--- config.mk ---
export PLATFORM = asap7
export DESIGN_NAME = fetch_stage
export DESIGN_NICKNAME = d
export VERILOG_FILES = /design/src/rtl/rv_fetch_pkg.sv /design/src/rtl/fetch_fifo.sv /design/src/rtl/fetch_stage.sv
export SDC_FILE = /design/constraint.sdc
export NUM_CORES = 1
export LEC_CHECK = 0
export ABC_AREA = 1
export BUFFER_PORTS_ARGS = -buffer_cell BUFx2_ASAP7_75t_R
export CAP_MARGIN = 0
export CORE_AREA = 1.5 1.5 25.9 31
export CORNER = WC
export DETAILED_ROUTE_END_ITERATION = 8
export DIE_AREA = 0 0 27.4 32.5
export PLACE_DENSITY = 0.53
export SETUP_SLACK_MARGIN = 20.0
export SYNTH_ARGS = -nofsm -noshare
export SYNTH_HDL_FRONTEND = slang
export SYNTH_SLANG_ARGS = --single-unit
export TNS_END_PERCENT = 5
--- constraint.sdc ---
# times in ps, capacitances in fF
create_clock -name clk -period 395 [get_ports clk]
set_input_delay 79 -clock clk [delete_from_list [all_inputs] [get_ports clk]]
set_output_delay 79 -clock clk [all_outputs]
set_load 2 [all_outputs]
--- src/rtl/rv_fetch_pkg.sv ---
// Shared fetch-stage types and constants.
// Imported by the fetch stage and its instruction buffer.
package rv_fetch_pkg;

  localparam int XLEN = 32;
  localparam int INSN_BYTES = 4;
  localparam logic [31:0] NOP_INSN = 32'h0000_0013;
  localparam logic [XLEN-1:0] RESET_PC_DEF = '0;

  typedef struct packed {
    logic [XLEN-1:0] pc;
    logic [31:0]     instruction;
  } fetch_entry_t;

endpackage

--- src/rtl/fetch_fifo.sv ---
// Instruction buffer: synchronous FIFO of fetch entries.
// Flush empties it in one cycle; push+pop on full is legal.
module fetch_fifo
  import rv_fetch_pkg::*;
#(
  parameter int DEPTH = 2
) (
  input  logic                             clk,
  input  logic                             nreset,
  input  logic                             flush_i,
  input  logic                             push_i,
  input  fetch_entry_t                     data_i,
  input  logic                             pop_i,
  output fetch_entry_t                     head_o,
  output logic                             empty_o,
  output logic [$clog2(DEPTH+1)-1:0]       count_o
);

  localparam int CW = $clog2(DEPTH + 1);
  localparam int PW = $clog2(DEPTH);

  fetch_entry_t   mem_q [DEPTH];
  logic [PW-1:0]  wr_q, rd_q;
  logic [CW-1:0]  cnt_q;

  always_ff @(posedge clk or negedge nreset) begin
    if (!nreset) begin
      wr_q  <= '0;
      rd_q  <= '0;
      cnt_q <= '0;
    end else if (flush_i) begin
      wr_q  <= '0;
      rd_q  <= '0;
      cnt_q <= '0;
    end else begin
      wr_q  <= wr_q + PW'(push_i);
      rd_q  <= rd_q + PW'(pop_i);
      cnt_q <= cnt_q + CW'(push_i) - CW'(pop_i);
    end
  end

  always_ff @(posedge clk) begin
    if (push_i && !flush_i) begin
      mem_q[wr_q] <= data_i;
    end
  end

  assign head_o  = mem_q[rd_q];
  assign empty_o = (cnt_q == '0);
  assign count_o = cnt_q;

endmodule

--- src/rtl/fetch_stage.sv ---
// Instruction fetch: PC, credit-limited imem requests,
// response buffering and redirect flush towards decode.
module fetch_stage
  import rv_fetch_pkg::*;
#(
  parameter logic [XLEN-1:0] RESET_PC   = RESET_PC_DEF,
  parameter int              FIFO_DEPTH = 2
) (
  input  logic            clk,
  input  logic            nreset,
  output logic            imem_req_valid,
  input  logic            imem_req_ready,
  output logic [XLEN-1:0] imem_req_addr,
  input  logic            imem_rsp_valid,
  input  logic [31:0]     imem_rsp_data,
  input  logic            redirect_valid,
  input  logic [XLEN-1:0] redirect_pc,
  output logic            out_valid,
  input  logic            out_ready,
  output logic [31:0]     out_instruction,
  output logic [XLEN-1:0] out_pc
);

  localparam int CW = $clog2(FIFO_DEPTH + 1);
  localparam int PW = $clog2(FIFO_DEPTH);

  logic [XLEN-1:0] pc_q, pc_d;
  logic [CW-1:0]   outst_q, outst_d;
  logic [CW-1:0]   drop_q, drop_d;
  logic [CW-1:0]   fifo_cnt;
  logic [CW:0]     used;
  logic [XLEN-1:0] last_pc_q;

  logic [XLEN-1:0] pcq_q [FIFO_DEPTH];
  logic [PW-1:0]   pcq_wr_q, pcq_rd_q;

  logic            req_fire, push, pop, empty;
  fetch_entry_t    push_e, head_e;

  // In-flight plus buffered entries never exceed the buffer size.
  assign used = {1'b0, outst_q} + {1'b0, fifo_cnt};

  assign imem_req_valid = nreset && !redirect_valid
                       && (used < (CW+1)'(FIFO_DEPTH));
  assign imem_req_addr  = pc_q;
  assign req_fire       = imem_req_valid && imem_req_ready;

  assign push = imem_rsp_valid && (drop_q == '0)
             && !redirect_valid;
  assign pop  = !empty && out_ready;

  always_comb begin
    pc_d = pc_q;
    if (redirect_valid) begin
      pc_d = {redirect_pc[XLEN-1:2], 2'b00};
    end else if (req_fire) begin
      pc_d = pc_q + XLEN'(INSN_BYTES);
    end
  end

  always_comb begin
    outst_d = outst_q + CW'(req_fire) - CW'(imem_rsp_valid);
    drop_d  = drop_q;
    if (redirect_valid) begin
      drop_d = outst_d;
    end else if (imem_rsp_valid && (drop_q != '0)) begin
      drop_d = drop_q - CW'(1);
    end
  end

  always_ff @(posedge clk or negedge nreset) begin
    if (!nreset) begin
      pc_q      <= RESET_PC;
      outst_q   <= '0;
      drop_q    <= '0;
      pcq_wr_q  <= '0;
      pcq_rd_q  <= '0;
      last_pc_q <= '0;
    end else begin
      pc_q     <= pc_d;
      outst_q  <= outst_d;
      drop_q   <= drop_d;
      pcq_wr_q <= pcq_wr_q + PW'(req_fire);
      pcq_rd_q <= pcq_rd_q + PW'(imem_rsp_valid);
      if (!empty) begin
        last_pc_q <= head_e.pc;
      end
    end
  end

  // Request PCs, consumed in order by every response, dropped or not.
  always_ff @(posedge clk) begin
    if (req_fire) begin
      pcq_q[pcq_wr_q] <= pc_q;
    end
  end

  assign push_e = '{pc: pcq_q[pcq_rd_q],
                    instruction: imem_rsp_data};

  fetch_fifo #(
    .DEPTH(FIFO_DEPTH)
  ) u_fifo (
    .clk     (clk),
    .nreset  (nreset),
    .flush_i (redirect_valid),
    .push_i  (push),
    .data_i  (push_e),
    .pop_i   (pop),
    .head_o  (head_e),
    .empty_o (empty),
    .count_o (fifo_cnt)
  );

  assign out_valid       = !empty;
  assign out_instruction = empty ? NOP_INSN : head_e.instruction;
  assign out_pc          = empty ? last_pc_q : head_e.pc;

endmodule

==> metrics.yaml, run 1 <==
outcome: "finished, violations left"
violations: "setup timing"
syn_to_final_growth_pct: 26.35
placed_cell_area_um2: 203.9
crit_path_max_fanout: 7
power.density_mw_per_mm2: 12790
drtIter0Drc: 241
wl_m3_mm: 2.107
syn_area_um2: 176.5
rsz0062_at_grt: "yes"
dr_total_vias: 11855
cts_buffers: 17
io_buffers: 163
hold_class: "input port to flop"
ioPinCount: 168
clkTransAtPathRegs_ps: 23
final_cell_area_um2: 223.0
drc: 0
initial_core_util_pct: 24.86
fin_crit_ps: 500.7
max_freq_ghz: 1.997
worst_slew_pin_slew_ps: 165.8
clk_path_buf_depth: 3
insertedDiodeCount: 0
place_inst: 1766
drive_gt1_share_pct: 41.20
synth_flop_cell: "DFFHQNx1"
synth.avg_cell_area_um2: 0.1429
fin_ws_ps: -105.7
first_pass_iters: 4
grt_overflow_total: 0
h-tree-depth: 1
synth_async_sr_flop_share_pct: 28.13
slew_violations: 0
finalPower_mw: 2.852
via_per_inst: 6.360
postRouteAntennaNets: 0
cts_root_buf: "BUFx8"
routed_wl_mm: 4.278
relSlewSlack_pct: 48.18
grt_max_degree: 38
wl_m2_mm: 1.746
cp-start-kind: "flop"
core_area_um2: 710.2
ys_types: 42
netlist_instances: 1235
cp.required_ps: 316
rows: 108
dp_hpwl_mm: 3.219
critPathCaptureType: "output port"
die_y_um: 32.50
wl_m4_um: 309
p_leak_nw: 2770
crit_type: "flop to output port"
nets: 1707
post-route-period-util_pct: 126.8
die_area_um2: 890.5
tns_ps: -8784
worstSkewPairLatency_ps: 125
ys_seq_area_share_pct: 45.85
final_core_util_pct: 31.41
grt_pass1_vias: 11328
critical_path_arrival_ps: 422
wl_per_cell_um: 2.295
clock_skew_ps: 11.66
cap_violations: 0
gp_congestion: 0.5473
yosys_warnings: 1
track_usage_pct: 5.692
hold_violations: 0
cts_tree: "done"
die_w_um: 27.40
cts_sinks: 256
grt_pass1_wl_mm: 6.479
setup-violations-final: 188
stdcell_count: 1864
yosys_register_bits: 256
vdd_drop_max_uv: 3070
-- cells by family (layout without fill, tap and decap cells) --
family	after synthesis	count (layout)	synth area share (%)
buffers and inverters	171	512	7.995
AO/OA/AOI/OAI	420	420	25.06
other	2	74	0.04955
AND/OR/NAND/NOR	365	365	19.11
flip-flops	256	256	45.85
XOR/XNOR	21	21	1.933
-- synthesized netlist by cell type, types with 8 or more instances --
cell type	n	area (um2)
AND2x2	17	1.487
INVx1	67	2.931
XOR2x2	16	2.566
BUFx2	45	3.281
NOR2x1	210	18.37
DFFHQNx1	184	53.65
AOI21x1	33	3.849
NAND2x1	53	4.636
AND3x1	12	1.050
AOI22x1	53	7.727
OR3x1	8	0.6998
BUFx6f	23	3.353
NOR2x2	10	1.458
AO21x1	162	14.17
INVx2	14	0.8165
OA21x2	69	7.042
NAND2x2	8	1.166
AO21x2	55	5.613
DFFASRHQNx1	72	27.29
OAI21x1	42	4.899
BUFx12f	10	2.624
OR2x2	32	2.799
-- placed cells by master (no fill, tap or decap), types with 20 or more instances in the layout --
| master | count |
|---|---|
| NOR2x1 | 210 |
| AO21x1 | 162 |
| NAND2x1 | 52 |
| TIEHIx1 | 72 |
| INVx1 | 50 |
| AOI22x1 | 53 |
| OR2x2 | 32 |
| OA21x2 | 69 |
| BUFx3 | 87 |
| BUFx2 | 204 |
| INVx2 | 20 |
| DFFHQNx1 | 184 |
| AOI21x1 | 33 |
| OAI21x1 | 42 |
| BUFx6f | 88 |
| AO21x2 | 55 |
| DFFASRHQNx1 | 72 |
-- state kept, by name (all words and copies together), names as in the netlist, 2 cells and up --
| signal | count |
|---|---|
| imem_req_addr | 30 |
| last_pc_q | 32 |
| drop_q | 2 |
| pcq_q | 60 |
| u_fifo.mem_q | 124 |
| u_fifo.count_o | 2 |
| outst_q | 2 |
-- per-stage QoR --
step / hold slack (ps) / setup WS (ps)
final: 6.458 / -105.7
after detailed placement: 80.35 / -25.32
after floorplan: 50.75 / -6.053
after global routing: 0.6776 / -126.5
after CTS: 1.039 / -115.9
after global placement: 81.01 / -22.72
-- where the power goes --
group | internal, mW | switching (mW) | leakage, nW
Sequential | 1.07 | 0.184 | 748
Clock | 0.267 | 0.228 | 146
Combinational | 0.618 | 0.479 | 1880
Total | 1.96 | 0.891 | 2770
-- worst paths after layout --
check | startpoint | to | slack (ps) | cells after the start
max | u_fifo.count_o[1] | out_pc[15] | -106 | 6
min | redirect_pc[8] | imem_req_addr[8] | 6 | 4
max reg2reg | u_fifo.count_o[0] | imem_req_addr[29] | -42 | 9
min reg2reg | last_pc_q[1] | last_pc_q[1] | 81 | 1
max in group asynchronous | nreset | last_pc_q[24] | 223 | 3
min in group asynchronous | nreset | imem_req_addr[15] | 13 | 2
-- timing repair --
item,in CTS,in global routing
gates resized for setup,238,18
setup buffers,5,0
endpoints found under the setup margin,250,280
pin swaps,5,2
gates cloned,4,0
hold buffers,59,0
endpoints found under the hold margin,93,0
-- final cells by class --
cell class,count,area (um2)
timing repair inverter,1,0.08748
sequential,256,80.95
clock inverter,7,0.9185
inverter,85,4.666
tap,216,6.299
clock buffer,23,6.211
fill,3172,487.1
multi-input combinational,806,81.50
tie,74,3.237
timing repair buffer,396,39.18
-- worst max-delay path, cell delays in order, from the launching register on --
cell and delay, ps:
DFFASRHQNx1 97, AND2x4 51, INVx6 22, BUFx6f 32, OA21x2 34, AOI22x1 20, BUFx2 38
-- per-layer routing --
layer	vias to the layer above	part of all wire, %	global-route usage, %
M7	-	0	0
M6	0	0	0
M5	0	2.7	1.262
M4	102	7.2	1.665
M3	440	49	11.98
M2	6523	41	12.64
M1	4790	-	-
(Power assumes the default switching activity.)
==> inputs of run 2 (changes only) <==
Settings changed: CORE_AREA 1.5 1.5 25.9 31 to 0.5 0.5 24.9 30, DIE_AREA 0 0 27.4 32.5 to 0 0 25.4 30.5.
==> run 2 against run 1 <==
Effect of this change:
- the flow still finishes with violations (setup timing)
- clock skew increased by 0.55 ps
- critical endpoint is now out_instruction[3]
- flip-flop and latch count unchanged
- clock power increased by 7.3%
- maximum frequency decreased by 2.3%
- power increased by 2.2%
- count of clock-buffer cells in the layout increased by 1
- routed wire length decreased by 6.0%
- core utilization increased by 0.41 points
==> metrics.yaml, run 2 (synthesized netlist as in run 1, its figures left out) <==
critPathCaptureType: "output port"  # unchanged
h-tree-depth: 1  # unchanged
cap_violations: 0  # unchanged
grt_pass1_vias: 11320  # was 11328
hold_class: "input port to flop"  # unchanged
final_cell_mix: "BUFx2, DFFHQNx1, NOR2x1"  # was NOR2x1, BUFx2, DFFHQNx1
holdWs_ps: 9.785  # was 6.458 ps
crit_path_max_fanout: 10  # was 7
drc: 0  # unchanged
slew_violations: 0  # unchanged
postRouteAntennaNets: 0  # unchanged
dp_hpwl_mm: 3.116  # was 3.219 mm
comb_power_share_pct: 38.2  # was 38.5%
max_freq_ghz: 1.951  # was 1.997 GHz
p_leak_nw: 2920  # was 2770 nW
cp-start-kind: "flop"  # unchanged
slowest_delay_ps: 98  # was 97 ps
grt_overflow_total: 0  # unchanged
clkTransAtPathRegs_ps: 24  # was 23 ps
p_int_mw: 2.014  # was 1.959 mW
worstSkewPairLatency_ps: 123  # was 125 ps
grt_max_degree: 27  # was 38
regToRegStartpoint: "u_fifo.count_o[1]"  # was u_fifo.count_o[0]
regMostFlops: "u_fifo.mem_q"  # unchanged
fin_ws_ps: -117.6  # was -105.7 ps
cp.required_ps: 316  # about the same
fin_crit_ps: 512.6  # was 500.7 ps
cts_root_buf: "BUFx8"  # unchanged
violations: "setup timing"  # unchanged
largest_reg_flops: 124  # unchanged
seqPwrFrac_pct: 43.6  # was 44.1%
cts_sinks: 256  # unchanged
clk_path_buf_depth: 3  # unchanged
drtIter0Drc: 181  # was 241
path_delay_family: "flip-flops"  # unchanged
crit_type: "flop to output port"  # unchanged
rr_endpoint: "imem_req_addr[6]"  # was imem_req_addr[29]
die_w_um: 25.40  # was 27.40 um
top_regs: "u_fifo.mem_q (124), pcq_q (60), last_pc_q (32)"  # unchanged
track_usage_pct: 6.246  # was 5.692%
finalPower_mw: 2.914  # was 2.852 mW
hold_violations: 0  # unchanged
clkPwrFrac_pct: 18.2  # was 17.3%
io_buffers: 163  # unchanged
path_depth: 6  # unchanged
outcome: "finished, violations left"  # unchanged
critical_path_arrival_ps: 434  # was 422 ps
cts_tree: "done"  # unchanged
reg2reg_slack_ps: -39  # was -42 ps
dr_total_vias: 11783  # was 11855
clock_skew_ps: 12.21  # was 11.66 ps
wl_per_cell_um: 2.146  # was 2.295 um
power.density_mw_per_mm2: 12780  # was 12790 mW/mm2
post-route-period-util_pct: 129.8  # was 126.8%
insertedDiodeCount: 0  # unchanged
holdCritStartpoint: "redirect_pc[23]"  # was redirect_pc[8]
worst_path_most_repeated_cell: "BUFx12f"
die_area_um2: 774.7  # was 890.5 um2
cts_buffers: 17  # unchanged
drive_gt1_share_pct: 43.78  # was 41.20%
postCtsSetupBuffers: 0  # was 5
cp_num_buf_inv: 3  # unchanged
routed_wl_mm: 4.021  # was 4.278 mm
relSlewSlack_pct: 40.97  # was 48.18%
netSwitchingFraction_pct: 30.80  # was 31.23%
hold_path_end: "imem_req_addr[23]"  # was imem_req_addr[8]
gp_congestion: 0.5588  # was 0.5473
first_pass_iters: 3  # was 4
die_y_um: 30.50  # was 32.50 um
rsz0062_at_grt: "yes"  # unchanged
worst_slew_pin_slew_ps: 188.9  # was 165.8 ps
core_area_um2: 716.7  # was 710.2 um2
vdd_drop_max_uv: 3178  # was 3070 uV
grt_pass1_wl_mm: 6.182  # was 6.479 mm
n_fill_cell: 3263  # was 3172
final_core_util_pct: 31.82  # was 31.41%
p_sw_uw: 897.6  # was 890.8 uW
nets: 1716  # was 1707
ioPinCount: 168  # unchanged
layout.cells.most_common: "BUFx2"  # was NOR2x1
hold_depth: 4  # unchanged
initial_core_util_pct: 24.63  # was 24.86%
rows: 109  # was 108
via_per_inst: 6.288  # was 6.360
crit_slowest_cell: "DFFASRHQNx1"  # unchanged
worst_r2r_path_depth: 8  # was 9
setup-violations-final: 146  # was 188
syn_to_final_growth_pct: 29.17  # was 26.35%
crit_chain: "AND2x4, BUFx12f, BUFx12f, AO21x1, AOI21x1, BUFx3"  # was AND2x4, INVx6, BUFx6f, OA21x2, AOI22x1, BUFx2
run 2: routing by layer:
| layer | share of wire (%) | wire (um) | global-route usage, % | up-vias |
|---|---|---|---|---|
| M1 | - | - | - | 4808 |
| M2 | 41 | 1659 | 14.55 | 6461 |
| M3 | 50 | 2022 | 13.20 | 416 |
| M4 | 5.6 | 226 | 1.061 | 98 |
| M5 | 2.8 | 112 | 1.417 | 0 |
| M6 | 0 | 0 | 0 | 0 |
| M7 | 0 | 0 | 0 | - |
run 2: area by class of cell:
cell class | instances | area (um2) | share of cell area (%)
well taps | 218 | 6.357 | 2.788
clock buffers | 24 | 7.159 | 3.139
clock inverters | 5 | 0.6269 | 0.2749
tie cells | 74 | 3.237 | 1.419
repair buffers | 406 | 41.32 | 18.12
flip-flops and latches | 256 | 80.95 | 35.50
inverters | 85 | 4.709 | 2.065
multi-input cells | 806 | 83.67 | 36.69
run 2: repair_timing:
action	4_1_cts	5_1_grt
endpoints found under the hold margin	89	1
gates resized for setup	268	42
endpoints found under the setup margin	245	302
pin swaps	11	10
cloned	1	0
hold buffers	57	1
run 2: metrics by stage:
| stage | instance area [um2] | setup WS [ps] | cells | TNS, ps |
|---|---|---|---|---|
| finish | 228.0 | -117.6 | 1874 | -7968 |
| global placement | 205.1 | -36.30 | 1786 | -584.4 |
| CTS | 225.4 | -122.0 | 1873 | -8704 |
| detailed placement | 205.1 | -33.53 | 1786 | -507.9 |
| global route | 228.0 | -137.9 | 1874 | -11491 |
| floorplan | 179.9 | -6.053 | 1307 | -124.9 |
run 2: worst register-to-register path, delay by kind of cell, from the launching register on:
family	cells	stage delay (ps)
simple gates	3	100
compound gates	2	73
flops	1	99
buf+inv	3	130
run 2: how the worst max path moves through the flow:
stage | from | endpoint | slack [ps]
finish | u_fifo.count_o[0] | out_instruction[3] | -118
global route | u_fifo.count_o[0] | out_instruction[22] | -138
CTS | u_fifo.count_o[1] | out_pc[10] | -122
detailed placement | u_fifo.count_o[0] | imem_req_addr[6] | -34
global placement | u_fifo.count_o[0] | imem_req_addr[6] | -36
floorplan | u_fifo.count_o[0] | imem_req_addr[20] | -6
run 2: power groups by stage:
stage / Clock [mW] / Combinational, mW / Sequential (mW)
2_1_floorplan: 0 / 0.808 / 1.25
3_3_place_gp: 0 / 1.02 / 1.28
3_5_place_dp: 0 / 1.03 / 1.28
4_1_cts: 0.541 / 1.11 / 1.27
5_1_grt: 0.558 / 1.18 / 1.29
6_report: 0.531 / 1.11 / 1.27
==> inputs of run 3 (changes only) <==
Settings changed: CORE_AREA 0.5 0.5 24.9 30 to 1.2 1.2 29.4 26.8, DIE_AREA 0 0 25.4 30.5 to 0 0 30.6 28, REMOVE_ABC_BUFFERS from default to 1.
==> run 3 against run 2 <==
Effect of this change:
- the run still ends with setup timing unresolved
- critical path depth unchanged
- sequential power about the same
- combinational power about the same
- first-iteration DRC count up 22%
- routed wire length up 11%
- core utilization down 0.66 points
- highest routed layer unchanged
==> metrics.yaml, run 3 (synthesized netlist as in run 1, its figures left out) <==
outcome: "finished, violations left"  # unchanged
violations: "setup timing"  # unchanged
postRouteAntennaNets: 0  # unchanged
drc: 0  # unchanged
layout.cells.most_common: "BUFx2"  # unchanged
wl_m2_mm: 1.901  # was 1.659 mm
final_cell_mix: "BUFx2, NOR2x1, DFFHQNx1"  # was BUFx2, DFFHQNx1, NOR2x1
drive_gt1_share_pct: 40.69  # was 43.78%
via_per_inst: 6.557  # was 6.288
path_delay_family: "flip-flops"  # unchanged
clk_path_buf_depth: 3  # unchanged
grt_pass1_vias: 11359  # was 11320
io_buffers: 163  # unchanged
crit_chain: "AND2x6, INVx8, BUFx12f, OA21x2, AOI22x1, BUFx3"  # was AND2x4, BUFx12f, BUFx12f, AO21x1, AOI21x1, BUFx3
grt_overflow_total: 0  # unchanged
grt_max_degree: 51  # was 27
crit_path_max_fanout: 8  # was 10
critical_path_arrival_ps: 441  # was 434 ps
h-tree-depth: 1  # unchanged
wl_m3_mm: 1.982  # was 2.022 mm
dp_hpwl_mm: 3.276  # was 3.116 mm
routed_wl_mm: 4.453  # was 4.021 mm
rsz0062_at_grt: "yes"  # unchanged
cts_tree: "done"  # unchanged
hold_class: "input port to flop"  # unchanged
slew_violations: 0  # unchanged
fin_ws_ps: -124.8  # was -117.6 ps
hold_violations: 0  # unchanged
worst_slew_pin_slew_ps: 192.7  # was 188.9 ps
cts_root_buf: "BUFx8"  # unchanged
wl_m4_um: 404  # was 226 um
largest_reg_flops: 124  # unchanged
insertedDiodeCount: 0  # unchanged
wl_per_cell_um: 2.397  # was 2.146 um
cp_num_buf_inv: 3  # unchanged
nets: 1680  # was 1716
fin_crit_ps: 519.8  # was 512.6 ps
die_area_um2: 856.8  # was 774.7 um2
first_pass_iters: 4  # was 3
crit_type: "flop to output port"  # unchanged
die_w_um: 30.60  # was 25.40 um
cts_sinks: 256  # unchanged
clock_skew_ps: 14.18  # was 12.21 ps
cp.required_ps: 316  # about the same
finalPower_mw: 2.907  # was 2.914 mW
ioPinCount: 168  # unchanged
reg2reg_slack_ps: -35  # was -39 ps
crit_slowest_cell: "DFFASRHQNx1"  # unchanged
place_inst: 1765  # was 1786
top_regs: "u_fifo.mem_q (124), pcq_q (60), last_pc_q (32)"  # unchanged
relSlewSlack_pct: 39.78  # was 40.97%
setup-violations-final: 185  # was 146
cp-start-kind: "flop"  # unchanged
initial_core_util_pct: 24.72  # was 24.63%
die_y_um: 28  # was 30.50 um
tns_ps: -9700  # was -7968 ps
clkTransAtPathRegs_ps: 25  # was 24 ps
grt_pass1_wl_mm: 6.623  # was 6.182 mm
cap_violations: 0  # unchanged
vdd_drop_max_uv: 3291  # was 3178 uV
critPathCaptureType: "output port"  # unchanged
max_freq_ghz: 1.924  # was 1.951 GHz
syn_to_final_growth_pct: 26.02  # was 29.17%
core_area_um2: 714.0  # was 716.7 um2
holdWs_ps: 7.506  # was 9.785 ps
p_leak_nw: 2744  # was 2920 nW
regMostFlops: "u_fifo.mem_q"  # unchanged
gp_congestion: 0.5451  # was 0.5588
post-route-period-util_pct: 131.6  # was 129.8%
worstSkewPairLatency_ps: 128  # was 123 ps
power.density_mw_per_mm2: 13070  # was 12780 mW/mm2
drtIter0Drc: 221  # was 181
dr_total_vias: 12182  # was 11783
stdcell_count: 1858  # was 1874
rows: 94  # was 109
slowest_delay_ps: 99  # was 98 ps
track_usage_pct: 6.151  # was 6.246%
cts_buffers: 18  # was 17
[run 3: changes by cell type in the layout (fill, tap and decap cells not counted), moves of 3 or more]
| cell | previous run | this run |
|---|---|---|
| BUFx3 | 92 | 68 |
| NOR2x2 | 43 | 17 |
| NAND2x1 | 48 | 51 |
| NAND2x2 | 13 | 10 |
| BUFx6f | 70 | 74 |
| INVx5 | 4 | 1 |
| NOR2x1 | 177 | 203 |
| BUFx2 | 214 | 206 |
| BUFx8 | 3 | 6 |
| BUFx12f | 27 | 13 |
| BUFx10 | 1 | 5 |
[run 3: layout make-up]
class                   instances  area [um2]
clock buffers                  28       8.106
fillers                      3323       491.6
flip-flops and latches        256       80.95
tie cells                      74       3.237
multi-input cells             806       82.00
inverters                      85       4.666
repair buffers                369       36.26
clock inverters                 4      0.3645
well taps                     236       6.882
[run 3: where the power goes]
| part | total (mW) | leakage (nW) | internal [mW] | switching [mW] |
|---|---|---|---|---|
| clock network | 0.577 | 181 | 0.345 | 0.231 |
| registers | 1.25 | 748 | 1.07 | 0.180 |
| logic | 1.08 | 1820 | 0.602 | 0.473 |
[run 3: worst register-to-register path, stage delays in order, from the launching register on]
cell and delay (ps):
DFFASRHQNx1 99, BUFx3 44, NOR2x2 19, INVx2 18, NAND3x2 28, NOR2x2 43
NAND2x2 45, BUFx10 52, NOR2x1 31, AO21x1 37
[run 3: per-stage QoR]
step | setup WS (ps) | cell area [um2] | utilization (%)
after detailed placement | -27.35 | 202.1 | 28.30
after global placement | -27.29 | 202.1 | 28.30
final | -124.8 | 222.5 | 31.16
after global routing | -146.8 | 222.5 | 31.16
after floorplan | -527.1 | 169.6 | -
after CTS | -134.9 | 220.2 | 30.84
[run 3: worst paths after layout]
kind / startpoint / to / depth (start not counted)
setup reg to reg: u_fifo.count_o[0] / pcq_q[0][19] / 9
setup / recovery: u_fifo.count_o[0] / out_pc[3] / 6
max in group asynchronous: nreset / last_pc_q[18] / 3
min in group asynchronous: nreset / imem_req_addr[4] / 2
hold / removal: redirect_pc[24] / imem_req_addr[24] / 4
hold reg to reg: last_pc_q[21] / last_pc_q[21] / 1
[run 3: what timing repair did]
item / 4_1_cts / 5_1_grt
gates resized for setup: 193 / 63
setup buffers: 1 / 1
cloned: 2 / 0
endpoints found under the hold margin: 89 / 0
endpoints found under the setup margin: 276 / 308
hold buffers: 57 / 0
pin swaps: 6 / 2
[run 3: metal layers]
metal,share of wire [%],track usage [%]
M6,0,0
M3,45,11.68
M2,43,14.71
M4,9.1,2.238
M5,3.7,1.521
M7,0,0
